**config.mk**
```make
export PLATFORM = asap7
export DESIGN_NAME = multicycle_control
export DESIGN_NICKNAME = d
export VERILOG_FILES = /design/src/rtl/multicycle_control.sv
export SDC_FILE = /design/constraint.sdc
export NUM_CORES = 1
export LEC_CHECK = 0
export ABC_CLOCK_PERIOD_IN_PS = 630
export CORE_ASPECT_RATIO = 0.8
export CORE_MARGIN = 1.5
export CORE_UTILIZATION = 30
export CORNER = BC
export DETAILED_ROUTE_END_ITERATION = 10
export DONT_BUFFER_PORTS = 1
export GPL_TIMING_DRIVEN = 0
export HOLD_SLACK_MARGIN = 6.0
export PLACE_DENSITY = 0.5
export SYNTH_ARGS = -nofsm -noshare
export SYNTH_HDL_FRONTEND = slang
export SYNTH_SLANG_ARGS = --single-unit
```
**constraint.sdc**
```tcl
# times in ps, capacitances in fF
create_clock -name clk -period 630 [get_ports clk]
set_clock_uncertainty 10 [all_clocks]
set_input_delay 94.5 -clock clk [delete_from_list [all_inputs] [get_ports clk]]
set_output_delay 94.5 -clock clk [all_outputs]
set_load 0.5 [all_outputs]
```
**src/rtl/multicycle_control.sv**
```systemverilog
// multicycle_control
//   Main control FSM of the multicycle RV64I core. Handles one instruction at
//   a time, steering the shared ALU, operand muxes, PC, register file and the
//   load/store splicers. Memory requests are held until mem_ready; a bounded
//   wait counter turns a hung bus into a sticky timeout trap.
//
//   alu_op encoding: SUM=0 SUB=1 AND=2 OR=3 XOR=4 SHIFT_LEFT=5 SHIFT_RIGHT=6
//                    SHIFT_RIGHT_A=7 EQUAL=8 LESS_U=9 LESS=10
//
// Ports
//   clk, rst_n                  clock (rising edge), async active-low reset
//   opcode, funct3, funct7_5    instruction fields from the IR
//   alu_zero                    ALU result == 0
//   mem_ready                   memory completes the current request
//   mem_read, mem_write         memory requests (held until mem_ready)
//   ir_write, pc_write          IR latch / PC update enables
//   reg_write                   register-file write enable
//   alu_op, alu_src_a/b         ALU operation and operand selects
//   pc_source, file_write       PC source and write-back selects
//   splice_load, splice_store   load/store width selects
//   instr_done                  pulse on the last cycle of each instruction
//   trap, trap_cause            sticky halt and its cause (01 illegal, 10 timeout)
module multicycle_control #(
    parameter int unsigned MAX_WAIT = 255
) (
    input  logic       clk,
    input  logic       rst_n,
    input  logic [6:0] opcode,
    input  logic [2:0] funct3,
    input  logic       funct7_5,
    input  logic       alu_zero,
    input  logic       mem_ready,
    output logic       mem_read,
    output logic       mem_write,
    output logic       ir_write,
    output logic       pc_write,
    output logic       reg_write,
    output logic [3:0] alu_op,
    output logic [1:0] alu_src_a,
    output logic [1:0] alu_src_b,
    output logic       pc_source,
    output logic [1:0] file_write,
    output logic [1:0] splice_load,
    output logic [1:0] splice_store,
    output logic       instr_done,
    output logic       trap,
    output logic [1:0] trap_cause
);

    localparam logic [3:0] S_IDLE     = 4'd0;
    localparam logic [3:0] S_FETCH    = 4'd1;
    localparam logic [3:0] S_DECODE   = 4'd2;
    localparam logic [3:0] S_EXEC_R   = 4'd3;
    localparam logic [3:0] S_EXEC_I   = 4'd4;
    localparam logic [3:0] S_LUI      = 4'd5;
    localparam logic [3:0] S_WB_ALU   = 4'd6;
    localparam logic [3:0] S_MEM_ADDR = 4'd7;
    localparam logic [3:0] S_MEM_RD   = 4'd8;
    localparam logic [3:0] S_MEM_WB   = 4'd9;
    localparam logic [3:0] S_MEM_WR   = 4'd10;
    localparam logic [3:0] S_BRANCH   = 4'd11;
    localparam logic [3:0] S_JAL      = 4'd12;
    localparam logic [3:0] S_JALR     = 4'd13;
    localparam logic [3:0] S_TRAP     = 4'd14;

    localparam logic [3:0] OP_SUM   = 4'd0;
    localparam logic [3:0] OP_SUB   = 4'd1;
    localparam logic [3:0] OP_AND   = 4'd2;
    localparam logic [3:0] OP_XOR   = 4'd4;
    localparam logic [3:0] OP_SLL   = 4'd5;
    localparam logic [3:0] OP_SRL   = 4'd6;
    localparam logic [3:0] OP_SRA   = 4'd7;
    localparam logic [3:0] OP_LESS  = 4'd10;

    localparam logic [1:0] CAUSE_ILLEGAL = 2'b01;
    localparam logic [1:0] CAUSE_TIMEOUT = 2'b10;

    logic [3:0]  state, next_state;
    logic [1:0]  cause_reg, next_cause;
    logic [15:0] wait_cnt;
    logic        waiting, timeout;
    logic [3:0]  exec_fn;
    logic        exec_ok;
    logic        load_ok, store_ok, taken;

    assign waiting = (state == S_FETCH) || (state == S_MEM_RD) || (state == S_MEM_WR);
    // wait_cnt holds the number of already-elapsed cycles without ready, so
    // the MAX_WAIT-th cycle is the one where it equals MAX_WAIT-1.
    assign timeout = (wait_cnt == 16'(MAX_WAIT - 1));

    // Loads: LH/LW/LD (001..011) and LBU (100). Stores: SB..SD (000..011).
    assign load_ok  = funct3[2] ? (funct3[1:0] == 2'b00) : (funct3[1:0] != 2'b00);
    assign store_ok = !funct3[2];
    // BEQ/BGE take on zero, BNE/BLT on non-zero.
    assign taken    = alu_zero ^ funct3[0] ^ funct3[2];

    always_comb begin
        exec_ok = 1'b1;
        exec_fn = OP_SUM;
        case (funct3)
            3'b000:  exec_fn = (state == S_EXEC_R && funct7_5) ? OP_SUB : OP_SUM;
            3'b001:  exec_fn = OP_SLL;
            3'b010:  exec_fn = OP_LESS;
            3'b100:  exec_fn = OP_XOR;
            3'b101:  exec_fn = funct7_5 ? OP_SRA : OP_SRL;
            3'b111:  exec_fn = OP_AND;
            default: exec_ok = 1'b0;
        endcase
    end

    always_comb begin
        next_state   = state;
        next_cause   = cause_reg;
        mem_read     = 1'b0;
        mem_write    = 1'b0;
        ir_write     = 1'b0;
        pc_write     = 1'b0;
        reg_write    = 1'b0;
        alu_op       = OP_SUM;
        alu_src_a    = 2'd0;
        alu_src_b    = 2'd0;
        pc_source    = 1'b0;
        file_write   = 2'd0;
        splice_load  = 2'd0;
        splice_store = 2'd0;
        instr_done   = 1'b0;
        case (state)
            S_IDLE: next_state = S_FETCH;
            S_FETCH: begin
                mem_read  = 1'b1;
                alu_src_b = 2'd1;
                if (mem_ready) begin
                    ir_write   = 1'b1;
                    pc_write   = 1'b1;
                    next_state = S_DECODE;
                end else if (timeout) begin
                    next_state = S_TRAP;
                    next_cause = CAUSE_TIMEOUT;
                end
            end
            S_DECODE: begin
                alu_src_b = 2'd3;
                case (opcode)
                    7'b0110011: next_state = S_EXEC_R;
                    7'b0010011: next_state = S_EXEC_I;
                    7'b0000011,
                    7'b0100011: next_state = S_MEM_ADDR;
                    7'b1100011: next_state = S_BRANCH;
                    7'b1101111: next_state = S_JAL;
                    7'b1100111: next_state = S_JALR;
                    7'b0110111: next_state = S_LUI;
                    default: begin
                        next_state = S_TRAP;
                        next_cause = CAUSE_ILLEGAL;
                    end
                endcase
            end
            S_EXEC_R, S_EXEC_I: begin
                alu_src_a = 2'd1;
                alu_src_b = (state == S_EXEC_I) ? 2'd2 : 2'd0;
                if (exec_ok) begin
                    alu_op     = exec_fn;
                    next_state = S_WB_ALU;
                end else begin
                    next_state = S_TRAP;
                    next_cause = CAUSE_ILLEGAL;
                end
            end
            S_LUI: begin
                alu_src_a  = 2'd2;
                alu_src_b  = 2'd2;
                next_state = S_WB_ALU;
            end
            S_WB_ALU: begin
                reg_write  = 1'b1;
                instr_done = 1'b1;
                next_state = S_FETCH;
            end
            S_MEM_ADDR: begin
                alu_src_a = 2'd1;
                alu_src_b = 2'd2;
                if (opcode[5] ? store_ok : load_ok) begin
                    next_state = opcode[5] ? S_MEM_WR : S_MEM_RD;
                end else begin
                    next_state = S_TRAP;
                    next_cause = CAUSE_ILLEGAL;
                end
            end
            S_MEM_RD: begin
                mem_read = 1'b1;
                if (mem_ready) begin
                    next_state = S_MEM_WB;
                end else if (timeout) begin
                    next_state = S_TRAP;
                    next_cause = CAUSE_TIMEOUT;
                end
            end
            S_MEM_WB: begin
                reg_write   = 1'b1;
                file_write  = 2'd1;
                splice_load = 2'd3 - funct3[1:0];
                instr_done  = 1'b1;
                next_state  = S_FETCH;
            end
            S_MEM_WR: begin
                mem_write    = 1'b1;
                splice_store = 2'd3 - funct3[1:0];
                if (mem_ready) begin
                    instr_done = 1'b1;
                    next_state = S_FETCH;
                end else if (timeout) begin
                    next_state = S_TRAP;
                    next_cause = CAUSE_TIMEOUT;
                end
            end
            S_BRANCH: begin
                alu_src_a = 2'd1;
                if (!funct3[1]) begin
                    alu_op     = funct3[2] ? OP_LESS : OP_SUB;
                    pc_write   = taken;
                    pc_source  = 1'b1;
                    instr_done = 1'b1;
                    next_state = S_FETCH;
                end else begin
                    next_state = S_TRAP;
                    next_cause = CAUSE_ILLEGAL;
                end
            end
            S_JAL: begin
                reg_write  = 1'b1;
                file_write = 2'd2;
                pc_write   = 1'b1;
                pc_source  = 1'b1;
                instr_done = 1'b1;
                next_state = S_FETCH;
            end
            S_JALR: begin
                alu_src_a  = 2'd1;
                alu_src_b  = 2'd2;
                reg_write  = 1'b1;
                file_write = 2'd2;
                pc_write   = 1'b1;
                instr_done = 1'b1;
                next_state = S_FETCH;
            end
            S_TRAP: next_state = S_TRAP;
            default: next_state = S_IDLE;
        endcase
    end

    always_ff @(posedge clk or negedge rst_n) begin
        if (!rst_n) begin
            state     <= S_IDLE;
            cause_reg <= '0;
            wait_cnt  <= '0;
        end else begin
            state     <= next_state;
            cause_reg <= next_cause;
            // Counter is zero whenever a waiting state is entered, since it
            // clears on every cycle that is not an unanswered request.
            if (waiting && !mem_ready) begin
                wait_cnt <= wait_cnt + 16'd1;
            end else begin
                wait_cnt <= '0;
            end
        end
    end

    assign trap       = (state == S_TRAP);
    assign trap_cause = cause_reg;

endmodule

```
==> run summary, run 1 <==
Synthesis produced 226 cells. Global routing consumed, over all layers together, 4.91% of the routing resources. During placement, the flow inserted port buffers numbering 0. The later pin in the worst-skew pair is clocked with a latency of 39 ps. The number of distinct library cells after synthesis is 32. The deepest level of the CTS H-tree came out at 1. Synthesis inferred 22 register bits. The startpoint kind of the worst setup timing path is an input pin. For this run, the register share of the synthesized area comes to 30.0%. For the fmax, the log shows 3190 MHz.

The ratio of total power to cell area works out to 8540 nW/um2. The flow ran to the end, and the final reports show no timing, DRC or antenna violations. In this run the worst hold path is classified as in -> async. Number of violations reported at the end of detailed-routing iteration 0: 64. The worst max-slew margin expressed relative to the limit is 75.9%. The run gives 23 as the pin count of the biggest net entering global routing. The congestion estimate from routability-driven global placement came to 0.541.

The width of the die was 13.8 um; the core footprint was 89.5 um2. Across all hold checks on the routed design, the worst slack comes to 25.0 ps. Of the cells placed in the final design, the portion with a size suffix greater than 1 is 26.4%.

The share of the clock period used by the worst path after layout is 49.8%. Synthesized-area fraction occupied by ao, oa, aoi and oai cells: 19.8%. The tool flagged a number of max-cap violations equal to 0.

Setup repair after global routing left no endpoint under its margin. The run gives 160 um2 as the die area. The number of placement rows is 31. Dividing the detail-routed wire length by the instance count gives 2.12 um. The synthesized netlist devotes 0.473% of its cell area to adder and majority cells. Using the TritonRoute via totals, the vias-per-cell ratio works out to 7.29. The area growth from synthesis to layout is 10.9%.

The number of gates resized after cts was 0; the overall via count from detail_route was 2274. The worst setup path is captured at an output port. The synthesized area per cell is 0.123 um2, and the core occupancy in the finished layout is 34.4%. The logs give 39 for the count of boundary I/O pins and 316 ps for the final worst slack.

After clock tree synthesis, the clock-pin slew on the worst setup and hold paths is 17 ps. By startpoint and endpoint, the worst setup path is classified as in -> out. The final-report max-slew violation count came out at 0. The tools report the signal arrival time at the worst endpoint as 209 ps. Timing analysis after detailed placement gives a worst setup slack of 316 ps. Pin slew with the least headroom to its limit: 77.0 ps. The analysis attributes to cell leakage a power of 16.4 nW. The tools report the overall overflow remaining after global route as 0. TritonCTS built the clock tree.

0 antenna diodes ended up in the layout. Before antenna repair, the detailed router went through 4 iterations. The number of global-route vias before repair is 1993, and the quantity of hold-fixing buffers added after cts is 0. The shortest period the worst path allows was 314 ps. The number of synthesis warnings is 1. The number of clock buffers added by TritonCTS is 3.

The tools report the clock net sink count as 22. In this run the deepest clock path goes through 2 buffers. For this run, the post-layout net count is 267. The simple logic cell fraction of the synthesized area is 39.3%, and the initial cell density of the core is 31.0%. The logs give 1.03 mm for the global-route wire length before repair and 27.8 um2 for the area of the mapped netlist. The worst-case IR drop observed on VDD is 0.00285 V. The run gives 0 as the number of setup buffers added after CTS. The main combinational cell family by area after synthesis was simple AND/OR/NAND/NOR gates. For the final setup violation count, the log shows 0. Setup total negative slack on the finished layout was measured at 0 ps.

After detailed routing, the number of remaining DRC violations is 0. The required time of the critical path is 526 ps. The final layout contains routed wiring with a total length of 660 um.

For the total count of hold-check failures in the final report, the log shows 0. The synthesized netlist devotes 4.62% of its cell area to XOR and XNOR gates. Of all nets on the critical path, the largest fanout is 8. In this run the vertical extent of the chip is 11.6 um.

The count of nets left with antenna violations once routing finished came out at 0. The logs give 516 um for the final HPWL from detailed placement and 456 for the number of filler instances in the final layout. Root buffer selected by CTS: BUFx4.
==> placed cells by master, fill, tap and decap left out, types with 9 or more instances in the layout <==
master and count:
AND2x2 18, NAND2x1 22, OR2x2 10, AND4x1 9
TIEHIx1 22, AND3x1 26, DFFASRHQNx1 22, OR3x1 14
AO21x1 13, INVx1 18
==> cell usage after synthesis <==
master / count / share of area (%)
OA211x2: 4 / 1.7
XNOR2x2: 2 / 1.2
NOR2x1: 8 / 2.5
TIEHIx1: 1 / 0.16
BUFx2: 8 / 2.1
BUFx3: 2 / 0.63
INVx1: 18 / 2.8
MAJx2: 1 / 0.47
AO211x2: 1 / 0.84
AND4x1: 9 / 3.3
DFFASRHQNx1: 22 / 30
AOI221x1: 2 / 1.5
NAND3x1: 2 / 1.2
AO32x1: 8 / 3.4
OAI21x1: 3 / 1.3
XOR2x2: 6 / 3.5
AO21x1: 13 / 4.1
AND3x1: 26 / 8.2
AND2x4: 1 / 0.53
AO22x1: 1 / 0.47
AO221x1: 2 / 1.1
OR2x2: 10 / 3.2
OA21x2: 8 / 2.9
AND2x2: 18 / 5.7
AOI21x1: 1 / 0.42
OR5x1: 3 / 1.3
AOI22x1: 1 / 0.53
OA22x2: 2 / 1.1
NAND2x1: 22 / 6.9
OR4x1: 6 / 2.2
AOI211x1: 1 / 0.63
OR3x1: 14 / 4.4
==> final timing paths <==
kind                                      to   startpoint  slack [ps]  depth (start not counted)
worst max-delay path               alu_op[1]    funct3[1]         316                          5
worst min-delay path             wait_cnt[9]        rst_n          25                          0
worst max register to register  wait_cnt[15]  wait_cnt[0]         384                          5
worst min register to register   wait_cnt[4]  wait_cnt[4]          41                          2
max in group asynchronous       wait_cnt[14]        rst_n         573                          0
min in group clk                 wait_cnt[4]  wait_cnt[4]          41                          2
==> routing by layer <==
metal / part of all wire, % / wire length, um / vias up / GRT usage [%]
M4: 8.8 / 58 / 30 / 1.77
M2: 43 / 281 / 1284 / 12.1
M7: 0 / 0 / - / 0
M6: 0 / 0 / 0 / 0
M1: - / - / 838 / -
M5: 4.1 / 27 / 0 / 1.32
M3: 44 / 293 / 122 / 8.84
==> sequential cells by signal, indices dropped and copies added, names as in the netlist <==
name,cells
wait_cnt,16
state,4
trap_cause,2
==> report_power, final <==
| part | internal (W) | switching, W | leakage [nW] |
|---|---|---|---|
| logic | 0.0000820 | 0.0000975 | 13.9 |
| registers | 0.0000487 | 0.00000759 | 2.29 |
| clock network | 0.0000115 | 0.0000157 | 0.228 |
==> layout make-up <==
class,instances,area (um2),area share [%]
tie cells,22,0.962,3.12
clock buffers,3,0.306,0.994
plain buffers,10,0.758,2.46
multi-input cells,175,17.8,57.9
flip-flops and latches,22,8.34,27.1
well taps,62,1.81,5.87
inverters,18,0.787,2.56
==> metrics by stage <==
stage          power, W  area [um2]  cells
2_1_floorplan  0.000216        28.7    247
3_3_place_gp   0.000239        30.5    309
3_5_place_dp   0.000238        30.5    309
4_1_cts        0.000266        30.8    312
5_1_grt        0.000276        30.8    312
6_report       0.000263        30.8    312
==> cell families after synthesis <==
kind of cell	count (synthesis)
simple gates	119
other cells	1
buf+inv	28
fa+ha+maj	1
flops	22
xor+xnor	8
compound gates	47
==> worst max-delay path, cell delays in order <==
cell,delay [ps]
BUFx2,18
INVx1,23
AND4x1,38
AO21x1,15
AO32x1,18
No activity file was read; power rests on OpenSTA's default activity.
==> run 2, diff against run 1 <==
--- a/config.mk
+++ b/config.mk
@@ -5,7 +5,8 @@
 export SDC_FILE = /design/constraint.sdc
 export NUM_CORES = 1
 export LEC_CHECK = 0
-export ABC_CLOCK_PERIOD_IN_PS = 630
+export ABC_AREA = 1
+export ABC_CLOCK_PERIOD_IN_PS = 300
 export CORE_ASPECT_RATIO = 0.8
 export CORE_MARGIN = 1.5
 export CORE_UTILIZATION = 30
==> constraint.sdc (replaced) <==
# times in ps, capacitances in fF
create_clock -name clk -period 300 [get_ports clk]
set_clock_uncertainty 10 [all_clocks]
set_input_delay 45 -clock clk [delete_from_list [all_inputs] [get_ports clk]]
set_output_delay 45 -clock clk [all_outputs]
set_load 0.5 [all_outputs]
==> run 2 against run 1 <==
Effect of this change:
- synthesized cell count is 27% higher
- highest routed layer unchanged
- critical endpoint is now alu_op[0]
- global-route usage is 0.35 points lower
- power grew to 2.5 times the previous value
==> run summary, run 2 <==
After synthesis the cells add up to 33.2 um2. The cell leakage power is 20.1 nW, and the initial cell density of the core is 30.9%. For the placer's final routability congestion estimate, the log shows 0.530. The run gives 0 as the number of antenna diodes. The shortest period the worst path allows was 258 ps. Traced cell by cell, the critical path runs through BUFx6f -> INVx2 -> NAND2x1 -> NOR3x1 -> AO32x1. The main combinational cell family by area after synthesis is simple AND/OR/NAND/NOR gates. Of the total synthesized cell area, the portion taken by XOR and XNOR cells is 1.45%.

The routed wirelength normalized by instance count is 1.76 um. The first global-routing pass estimated 1.06 mm of wire. STA classifies the critical path startpoint as a flop. In this run switching power makes up 52.7% of total power. Critical setup path kind: reg -> out.

The total count of hold-check failures in the final report came out at 0. Leaving out fill and tap cells, the most frequent cell in the layout is NOR2x1. The flow ran to the end, and the final reports show no timing, DRC or antenna violations. Summed over all nets, the half-perimeter wirelength after detailed placement is 558 um. The run gives 25.1% as the proportion of synthesized chip area in sequential cells.

For the final routed database, the setup TNS stands at 0 ps. The number of violations reported at the end of detailed-routing iteration 0 is 32. For the worst-skew pair, the clock arrives at the later sink with an insertion delay of 40 ps. Counting every instance in the synthesized netlist gives 286.

The logs give 0.000349 W for the net switching power and 0 for the final-report max-slew violation count. Averaged over all synthesized cells, the footprint is 0.116 um2. The register with the most flip-flops in the layout has 16 of them. The vertical die dimension came out at 12.4 um. Synthesis inferred 22 register bits.

The ratio of total power to cell area was 18000 nW/um2; the detailed-route vias per instance was 6.22. During I/O placement, the number of pins put on the boundary was 39. The most used flip-flop cell after synthesis is DFFASRHQNx1. The final net count is 331, and the adder-cell share of the synthesized area is 0%. Of the post-synthesis cell area, the dominant cell type holds 25.1%. Clock-pin slew of the registers on the worst-case setup and hold paths: 20 ps. The class of the tightest hold or removal check was in -> reg.

The pin slew with the least headroom to its limit was 72.5 ps. In the layout the commonest cells are NOR2x1 (45), NAND2x1 (41), INVx1 (34). Setup violations remaining at the end of the flow were counted as 0. The critical path contains buffers and inverters numbering 2 combined.

TritonCTS built the clock tree. After synthesis, the share of flip-flops with an asynchronous set or reset is 100%. The logs give 564 for the number of filler instances in the final layout and 108 um2 for the core footprint. The cell class contributing the biggest share of worst-path delay is simple AND/OR/NAND/NOR gates. For the worst setup path, the data required time is 245 ps.

The tools report the number of synthesis warnings as 1. STA classifies the critical path endpoint as an output port. Gates resized during post-CTS repair numbered 0.

The logs give 1 for the deepest level of the CTS H-tree and 2 for the maximum root-to-sink buffer count. The internal power of the cells totals 0.000313 W. The simple logic cell fraction of the synthesized area came out at 45.1%. The clock net sink count was 22; the width of the die was 14.8 um.

Top register by number of flip-flops: wait_cnt. The worst path meets setup with 42.0 ps of slack. After floorplanning, the core was divided into 34 placement rows.

The longest individual stage delay on the worst path is 44 ps. Combinational logic is responsible for 74.4% of the overall power. Summing over every cut layer, the via total after detailed routing is 2381. Data on the critical path arrives at its endpoint at 203 ps. For this design, the slowest cell found on the critical path is DFFASRHQNx1. By area the synthesized netlist is led by DFFASRHQNx1 (25%), NOR2x1 (12%), NAND2x1 (11%).

Derived from the worst setup path, the maximum achievable clock frequency is 3880 MHz. The commonest cells after synthesis are NOR2x1 (45), NAND2x1 (41), INVx1 (34). Max-cap violations in this run came to 0. Growth of design area from synthesis to finish: 10.8%.

Timing analysis after detailed placement gives a worst setup slack of 85.5 ps. In the final layout, the share of cells above drive strength 1 is 22.2%. The synthesized-area fraction occupied by ao, oa, aoi and oai cells was 18.6%. The cell sitting at the root of the clock tree is a BUFx4. Number of global-route vias before repair: 2141. Setup repair after global routing left no endpoint under its margin.

The die covers 183 um2. Global routing consumed, over all layers together, 4.57% of the routing resources. Power comes to 0.000663 W. By instance count, the leading cell after synthesis is NOR2x1. The run gives 0.00323 V as the worst supply voltage drop on vdd. Sequential cells account for 16.1% of the total power.

The share of total power in the clock network is 9.4%, and the number of buffers inserted during clock tree synthesis is 3. Along the worst path, the maximum fanout reaches 8. In this run the remaining antenna-violating nets after routing total 0. Detailed-route wire length: 675 um.

Of all cell types, the one taking the most synthesized area is DFFASRHQNx1. In the finished design, the share of the clock period the worst path needs comes to 86.0%. Entering global routing, the biggest net connects 23 pins. Headroom to the max-slew limit came out at 77.3%.

Global routing finished with a remaining overflow of 0. In this run the tool buffered the top-level ports with 0 buffer cells. The count of TritonRoute iterations in the first routing pass is 2, and the DRC violations left is 0. In this run, distinct cell masters in the synthesized netlist total 34.
## run 2: cell count changes after synthesis, moves of 9 or more
cell and delta:
OR3x1 -12, INVx1 +16, AOI21x1 +11, AND4x1 -9, NAND2x1 +19, OAI21x1 +10, NOR2x1 +37
## run 2: cell type report
type                    count  area, um2  share of cell area, %
multi-input cells         213       21.6                   58.8
plain buffers               9       1.14                   3.09
repair buffers              4      0.292                  0.793
clock inverters             1     0.0729                  0.198
flip-flops and latches     22       8.34                   22.7
clock buffers               3      0.306                  0.832
inverters                  41       2.06                   5.59
tie cells                  22      0.962                   2.62
well taps                  68       1.98                   5.39
## run 2: power by group through the flow
stage / sequential, W / clock, W / combinational, W
after floorplan: 0.000109 / 0 / 0.000442
after global placement: 0.000109 / 0 / 0.000487
after detailed placement: 0.000109 / 0 / 0.000488
after CTS: 0.000107 / 0.0000649 / 0.000498
after global routing: 0.000108 / 0.0000672 / 0.000519
final: 0.000107 / 0.0000625 / 0.000493
## run 2: cell families after synthesis
logic type             count (synthesis)
AO/OA/AOI/OAI                         56
other                                  1
flip-flops                            22
AND/OR/NAND/NOR                      154
buffers and inverters                 50
XOR/XNOR                               3
## run 2: worst register-to-register path, stage by stage (launching register included)
cell,delay [ps]
DFFASRHQNx1,50
BUFx12f,20
INVx8,7
NOR2x2,15
NAND2x2,17
AOI21x1,22
INVx4,17
OAI21x1,11
NAND2x1,14
OAI21x1,12
NAND2x2,10
## run 2: per-layer routing
metal,vias to the layer above,routed length (um),part of all wire [%],global-route usage [%]
M1,948,-,-,-
M6,0,0,0,0
M7,-,0,0,0
M4,27,43,6.4,1.34
M3,94,290,43,8.08
M5,0,27,4.0,1.00
M2,1312,314,47,11.9
## run 2: stage by stage
step           area (um2)  cells  util (%)  hold slack (ps)
2_1_floorplan        34.1    307         -             18.1
3_3_place_gp         36.1    375      33.6             19.0
3_5_place_dp         36.1    375      33.6             19.0
4_1_cts              36.8    383      34.2             7.38
5_1_grt              36.8    383      34.2             7.94
6_report             36.8    383      34.2             8.28
## run 2: final timing paths
kind	from	endpoint	slack, ps	depth (start not counted)
max	state[3]	alu_op[0]	42	5
min	opcode[4]	state[0]	8	3
max reg2reg	state[2]	trap_cause[0]	84	10
min reg2reg	wait_cnt[13]	wait_cnt[13]	35	1
max in group asynchronous	rst_n	wait_cnt[6]	251	2
min in group asynchronous	rst_n	wait_cnt[2]	14	2
## run 2: timing repair
item / in CTS / in global routing
setup buffers: 0 / 0
hold buffers: 4 / 0
hold endpoints to repair: 23 / 0
